<file path="config.mk">
export PLATFORM = ihp-sg13g2
export DESIGN_NAME = cic_comb_flat
export DESIGN_NICKNAME = d
export VERILOG_FILES = /design/src/rtl/cic_pkg.sv /design/src/rtl/cic_comb_if.sv /design/src/rtl/cic_comb_stage.sv /design/src/rtl/cic_comb.sv /design/src/flat_wrapper.sv
export SDC_FILE = /design/constraint.sdc
export NUM_CORES = 1
export LEC_CHECK = 0
export ABC_AREA = 1
export BUFFER_PORTS_ARGS = -buffer_cell sg13g2_buf_2
export CORE_ASPECT_RATIO = 0.75
export CORE_MARGIN = 30
export CORE_UTILIZATION = 55
export CTS_BUF_LIST = sg13g2_buf_8 sg13g2_buf_16
export CTS_CLUSTER_SIZE = 7
export DETAILED_ROUTE_END_ITERATION = 16
export PLACE_DENSITY = 0.81
export SYNTH_ARGS = -nofsm -noshare
export SYNTH_HDL_FRONTEND = slang
export SYNTH_SLANG_ARGS = --single-unit
</file>
<file path="constraint.sdc">
create_clock -name clk_slow -period 1.55 [get_ports clk_slow]
set_input_delay 0 -clock clk_slow [delete_from_list [all_inputs] [get_ports clk_slow]]
set_output_delay 0 -clock clk_slow [all_outputs]
set_load 0.01 [all_outputs]
</file>
<file path="src/rtl/cic_pkg.sv">
// Shared types, legal-parameter constants and the output-reduction helper for the CIC comb slice.
// Define CIC_COMB_ROUND_EN for round-half-up reduction with positive saturation; default is truncation.
package cic_pkg;

    localparam int MAX_WIDTH      = 64;
    localparam int DIFF_DELAY_MIN = 1;
    localparam int DIFF_DELAY_MAX = 2;

    // Widest sample the slice handles; narrower samples are sign-extended into it.
    typedef logic signed [MAX_WIDTH-1:0] wide_sample_t;

    // Result is sign-extended; callers keep the low out_width bits.
    function automatic wide_sample_t reduce_sample(input wide_sample_t value,
                                                   input int width,
                                                   input int out_width);
        int shift;
`ifdef CIC_COMB_ROUND_EN
        wide_sample_t rounded;
        wide_sample_t max_pos;
`endif
        shift = width - out_width;
`ifdef CIC_COMB_ROUND_EN
        if (shift == 0) begin
            return value;
        end
        rounded = (value + (wide_sample_t'(1) <<< (shift - 1))) >>> shift;
        max_pos = (wide_sample_t'(1) <<< (out_width - 1)) - wide_sample_t'(1);
        return (rounded > max_pos) ? max_pos : rounded;
`else
        return value >>> shift;
`endif
    endfunction

endpackage

</file>
<file path="src/rtl/cic_comb_if.sv">
// Sample stream into and out of the comb section: strobed input sample and strobed reduced output.
interface cic_comb_if #(
    parameter int WIDTH     = 16,
    parameter int OUT_WIDTH = 12
);

    logic signed [WIDTH-1:0]     in;
    logic                        in_valid;
    logic signed [OUT_WIDTH-1:0] out;
    logic                        out_valid;

    modport master (
        output in,
        output in_valid,
        input  out,
        input  out_valid
    );

    modport slave (
        input  in,
        input  in_valid,
        output out,
        output out_valid
    );

endinterface

</file>
<file path="src/rtl/cic_comb_stage.sv">
// One comb stage y[n] = x[n] - x[n-M] with an M-deep delay line; n counts valid samples, not cycles.
module cic_comb_stage #(
    parameter int WIDTH      = 16,
    parameter int DIFF_DELAY = 1
) (
    input  logic                    clk_slow,
    input  logic                    rstn,
    input  logic signed [WIDTH-1:0] x,
    input  logic                    x_valid,
    output logic signed [WIDTH-1:0] y,
    output logic                    y_valid
);

    logic signed [WIDTH-1:0] delay_line [DIFF_DELAY];

    // Data and history move only on valid samples, so input gaps leave the sequence intact.
    always_ff @(posedge clk_slow or negedge rstn) begin
        if (!rstn) begin
            for (int i = 0; i < DIFF_DELAY; i++) begin
                delay_line[i] <= '0;
            end
            y       <= '0;
            y_valid <= 1'b0;
        end else begin
            y_valid <= x_valid;
            if (x_valid) begin
                y             <= x - delay_line[DIFF_DELAY-1];
                delay_line[0] <= x;
                for (int i = 1; i < DIFF_DELAY; i++) begin
                    delay_line[i] <= delay_line[i-1];
                end
            end
        end
    end

endmodule

</file>
<file path="src/rtl/cic_comb.sv">
// CIC decimator comb section: STAGES cascaded comb stages followed by a registered width reduction.
// Reduction mode is selected by CIC_COMB_ROUND_EN (see cic_pkg).
module cic_comb
    import cic_pkg::*;
#(
    parameter int WIDTH      = 16,
    parameter int STAGES     = 3,
    parameter int DIFF_DELAY = 1,
    parameter int OUT_WIDTH  = 12
) (
    input logic       clk_slow,
    input logic       rstn,
    cic_comb_if.slave bus
);

    if (STAGES < 1 || DIFF_DELAY < DIFF_DELAY_MIN || DIFF_DELAY > DIFF_DELAY_MAX ||
        OUT_WIDTH < 2 || OUT_WIDTH > WIDTH || WIDTH > MAX_WIDTH) begin : g_bad_params
        $fatal(1, "cic_comb: illegal parameter combination");
    end

    logic signed [WIDTH-1:0] stage_data [STAGES+1];
    logic [STAGES:0]         stage_valid;

    assign stage_data[0]  = bus.in;
    assign stage_valid[0] = bus.in_valid;

    for (genvar k = 0; k < STAGES; k++) begin : g_stage
        cic_comb_stage #(
            .WIDTH      (WIDTH),
            .DIFF_DELAY (DIFF_DELAY)
        ) u_stage (
            .clk_slow (clk_slow),
            .rstn     (rstn),
            .x        (stage_data[k]),
            .x_valid  (stage_valid[k]),
            .y        (stage_data[k+1]),
            .y_valid  (stage_valid[k+1])
        );
    end

    // Output register holds its value between strobes.
    always_ff @(posedge clk_slow or negedge rstn) begin
        if (!rstn) begin
            bus.out       <= '0;
            bus.out_valid <= 1'b0;
        end else begin
            bus.out_valid <= stage_valid[STAGES];
            if (stage_valid[STAGES]) begin
                bus.out <= OUT_WIDTH'(reduce_sample(wide_sample_t'(stage_data[STAGES]), WIDTH, OUT_WIDTH));
            end
        end
    end

endmodule

</file>
<file path="src/flat_wrapper.sv">
// flat-port wrapper written by rule: the top's interface ports become plain ports
module cic_comb_flat import cic_pkg::*;
#(
    parameter int WIDTH      = 16,
    parameter int STAGES     = 3,
    parameter int DIFF_DELAY = 1,
    parameter int OUT_WIDTH  = 12
)
  (clk_slow, rstn, bus_in, bus_in_valid, bus_out, bus_out_valid);
  cic_comb_if #(.WIDTH(WIDTH), .OUT_WIDTH(OUT_WIDTH)) bus_i ();
  input logic clk_slow;
  input logic rstn;
  input wire logic [$bits(bus_i.in)-1:0] bus_in;
  input wire logic [$bits(bus_i.in_valid)-1:0] bus_in_valid;
  output wire logic [$bits(bus_i.out)-1:0] bus_out;
  output wire logic [$bits(bus_i.out_valid)-1:0] bus_out_valid;
  assign bus_i.in = bus_in;
  assign bus_i.in_valid = bus_in_valid;
  assign bus_out = bus_i.out;
  assign bus_out_valid = bus_i.out_valid;
  cic_comb #(.WIDTH(WIDTH), .STAGES(STAGES), .DIFF_DELAY(DIFF_DELAY), .OUT_WIDTH(OUT_WIDTH)) u_core (.clk_slow(clk_slow), .rstn(rstn), .bus(bus_i));
endmodule
</file>
==> results.sh <==
export IMPL_status="complete, but fails checks"
export IMPL_violations="fanout limit, setup timing"
export IMPL_core_area_um2=18400
export IMPL_grt_antenna_before_repair=0
export IMPL_drtAntennaViolNets=0
export IMPL_setup_slack_ns=-0.531
export IMPL_ys_seq_area_share_pct=51.3
export IMPL_final_cell_mix="188 x buf_1, 100 x dfrbpq_1, 91 x nand2_1"
export IMPL_initial_utilization_pct=55.9
export IMPL_numPortBuffers=31
export IMPL_cp_start_kind="register"
export IMPL_die_x_um=218
export IMPL_ios=32
export IMPL_grt_max_degree=17
export IMPL_period_share_pct=134
export IMPL_worstHoldStart="bus_in[14]"
export IMPL_fmax_mhz=480
export IMPL_path_clk_slew_ns=0.03
export IMPL_instances_no_fill=938
export IMPL_routabilityCongestion=0.464
export IMPL_powerDensity_nw_per_um2=827
export IMPL_hold_viol_final=0
export IMPL_yosysTopAreaCellShare_pct=51.3
export IMPL_grt_pass1_wl_mm=40.8
export IMPL_crit_path_frequent_cell="buf_1"
export IMPL_multiInputGateArea_um2=4610
export IMPL_die_area_um2=39000
export IMPL_clock_root_buffer="buf_8"
export IMPL_synth_area_leader_cell="dfrbpq_1"
export IMPL_total_power_w=0.0110
export IMPL_wl_metal3_mm=8.83
export IMPL_maxSlewViolCount=0
export IMPL_place_inst=791
export IMPL_final_net_count=944
export IMPL_avgViaCountPerCell=6.52
export IMPL_htreeDepth=4
export IMPL_grt_util_all_layers_pct=8.90
export IMPL_synth_avg_cell_area_um2=15.4
export IMPL_drc=0
export IMPL_worst_hold_slack_ns=0.0830
export IMPL_reg2reg_depth=23
export IMPL_slowest_delay_ns=0.19
export IMPL_path_cells="inv_2 -> nor2_2 -> o21ai_1 -> nand2_2 -> nand2_2 -> nand2_2 -> nand3_1 -> nand3_1 -> buf_1 -> buf_1 -> buf_1 -> buf_1 -> buf_1 -> buf_1 -> buf_1 -> buf_1 -> buf_1 -> buf_1 -> buf_1 -> buf_1 -> nand2_1 -> xnor2_1 -> a21oi_1"
export IMPL_wl_mm=25.5
export IMPL_numCtsBuffers=17
export IMPL_route_metal4_wl_mm=3.59
export IMPL_grt_pass1_vias=6021
export IMPL_cts_buffer_depth=2
export IMPL_synth_fp_nets=690
export IMPL_rows=31
export IMPL_synth_distinct_cells=24
export IMPL_dr_pass1_iters=4
export IMPL_skew_ns=0.0103
export IMPL_crit_fanout=3
export IMPL_drtIter0Drc=489
export IMPL_drv_cap=0
export IMPL_min_path_cells=6
export IMPL_worstHoldEndpoint="u_core.g_stage[0].u_stage.y[14]"
export IMPL_rr_startpoint="u_core.g_stage[0].u_stage.delay_line[1]"
export IMPL_ys_warn_count=1
export IMPL_fillers=702
export IMPL_fin_crit_ns=2.08
export IMPL_vdd_drop_max_mv=17.6
export IMPL_p_leak_nw=447
export IMPL_drv_fanout=1
export IMPL_ys_ff_latch=108
export IMPL_antenna_cells=0
export IMPL_drive_above_1_share_pct=16.6
export IMPL_grt_setup_unrepaired="true"
export IMPL_nWellTaps=0
export IMPL_layout_commonest_cell="buf_1"
export IMPL_wl_per_cell_um=27.2
export IMPL_cts_tree="built"
export IMPL_crit_arrival_ns=2.25
export IMPL_die_h_um=179
export IMPL_place_ws_ns=-0.192
export IMPL_setup_viol=20
export IMPL_wl_metal2_mm=13.1
export IMPL_dp_hpwl_mm=12.8
export IMPL_hold_path_class="in2reg"
export IMPL_syn_inst=671
export IMPL_clk_latency_ns=0.30
export IMPL_tightest_slew_ns=0.266
export IMPL_critPathRequiredTime_ns=1.72
export IMPL_yosys_top_cells_area="dfrbpq_1 51%, nand2_1 8.2%, xnor2_1 6.1%"
export IMPL_seqCellArea_um2=5310
export IMPL_route_vias_total=6112
export IMPL_grt_ovfl_total=0
export IMPL_crit_path_end_kind="register"
export IMPL_slowest_stage="dfrbpq_1"
export IMPL_cts_sinks=108
export IMPL_synth_cell_area_um2=10300
export IMPL_syn2layout_area_growth_pct=29.4
export IMPL_reg2reg_setup_slack_ns=-0.53
export IMPL_slew_headroom_pct=89.4
export IMPL_setup_worst_path_class="reg2reg"
export IMPL_regToRegEndpoint="u_core.g_stage[0].u_stage.y[6]"
[cell families (layout without fill, tap and decap cells)]
kind of cell | Yosys count | after routing | synth area share (%)
AOI/OAI and AO/OA | 124 | 124 | 11.2
and+or+nand+nor | 287 | 287 | 22.8
xor gates and xnor gates | 48 | 48 | 6.75
DFF | 108 | 108 | 51.3
muxes | 13 | 13 | 2.29
buffers and inverters | 91 | 358 | 5.70
[registers in the layout, summed over array words and instances (netlist names)]
signal                             flops
u_core.g_stage.u_stage.y_valid         3
u_core.bus.out_valid                   1
u_core.g_stage.u_stage.delay_line     48
u_core.g_stage.u_stage.y              44
u_core.bus.out                        12
[worst max-delay path by stage]
stage / startpoint / end / slack, ns / depth (start not counted)
floorplan: u_core.g_stage[0].u_stage.delay_line[0] / u_core.g_stage[0].u_stage.y[14] / -0.003 / 21
global placement: u_core.g_stage[1].u_stage.y[1] / u_core.g_stage[2].u_stage.y[15] / -0.09 / 22
detailed placement: u_core.g_stage[1].u_stage.y[1] / u_core.g_stage[2].u_stage.y[15] / -0.19 / 22
CTS: u_core.g_stage[0].u_stage.delay_line[1] / u_core.g_stage[0].u_stage.y[14] / -0.14 / 20
global route: u_core.g_stage[0].u_stage.delay_line[0] / u_core.g_stage[0].u_stage.y[6] / -0.64 / 23
finish: u_core.g_stage[0].u_stage.delay_line[1] / u_core.g_stage[0].u_stage.y[6] / -0.53 / 23
[per-layer routing]
layer / vias to the layer above / GRT usage, % / part of all wire (%)
Metal3: 493 / 10.4 / 35
Metal2: 2852 / 25.6 / 51
Metal1: 2765 / - / -
Metal5: - / 0 / 0.0039
Metal4: 2 / 1.79 / 14
[synthesized netlist by cell type]
library cell and n:
o21ai_1 43, and2_1 2, nor2b_1 8, nand2b_1 31, buf_4 2, nand2_2 29
dfrbpq_1 108, mux2_1 13, nor2_1 60, a22oi_1 15, xor2_1 5, a21o_1 1
a21oi_1 65, buf_1 22, nand3b_1 1, inv_2 5, nand2b_2 1, buf_2 2
buf_8 1, nand2_1 117, nand3_1 35, xnor2_1 43, inv_1 59, nor2_2 3
[power breakdown]
group          switching, W  internal [W]
combinational       0.00181       0.00151
clock              0.000885       0.00158
sequential         0.000433       0.00481
total               0.00313       0.00790
[repair_timing]
action,CTS,global route
setup buffers,134,35
gates resized for setup,29,37
hold endpoints to repair,22,0
pin swaps,3,13
endpoints found under the setup margin,12,31
hold buffers,24,0
[final cells by class]
class / count / area share (%)
clock buffers: 17 / 5.61
clock inverters: 15 / 0.612
inverters: 64 / 2.76
multi-input cells: 472 / 34.5
flip-flops and latches: 108 / 39.7
repair buffers: 262 / 16.7
[per-stage QoR]
stage | TNS [ns] | instance area [um^2] | util (%)
2_1_floorplan | -0.00290 | 10300 | -
3_3_place_gp | -0.196 | 11200 | 60.8
3_5_place_dp | -1.13 | 11200 | 60.8
4_1_cts | -1.44 | 13400 | 72.9
5_1_grt | -7.54 | 13300 | 72.3
6_report | -4.78 | 13300 | 72.3
[worst max-delay path, delay by kind of cell, from the launching register on]
kind,cells,cell delay (ns)
buf+inv,13,0.89
simple gates,7,0.54
compound gates,2,0.21
flops,1,0.19
xor+xnor,1,0.11
No activity file was read; power rests on OpenSTA's default activity.
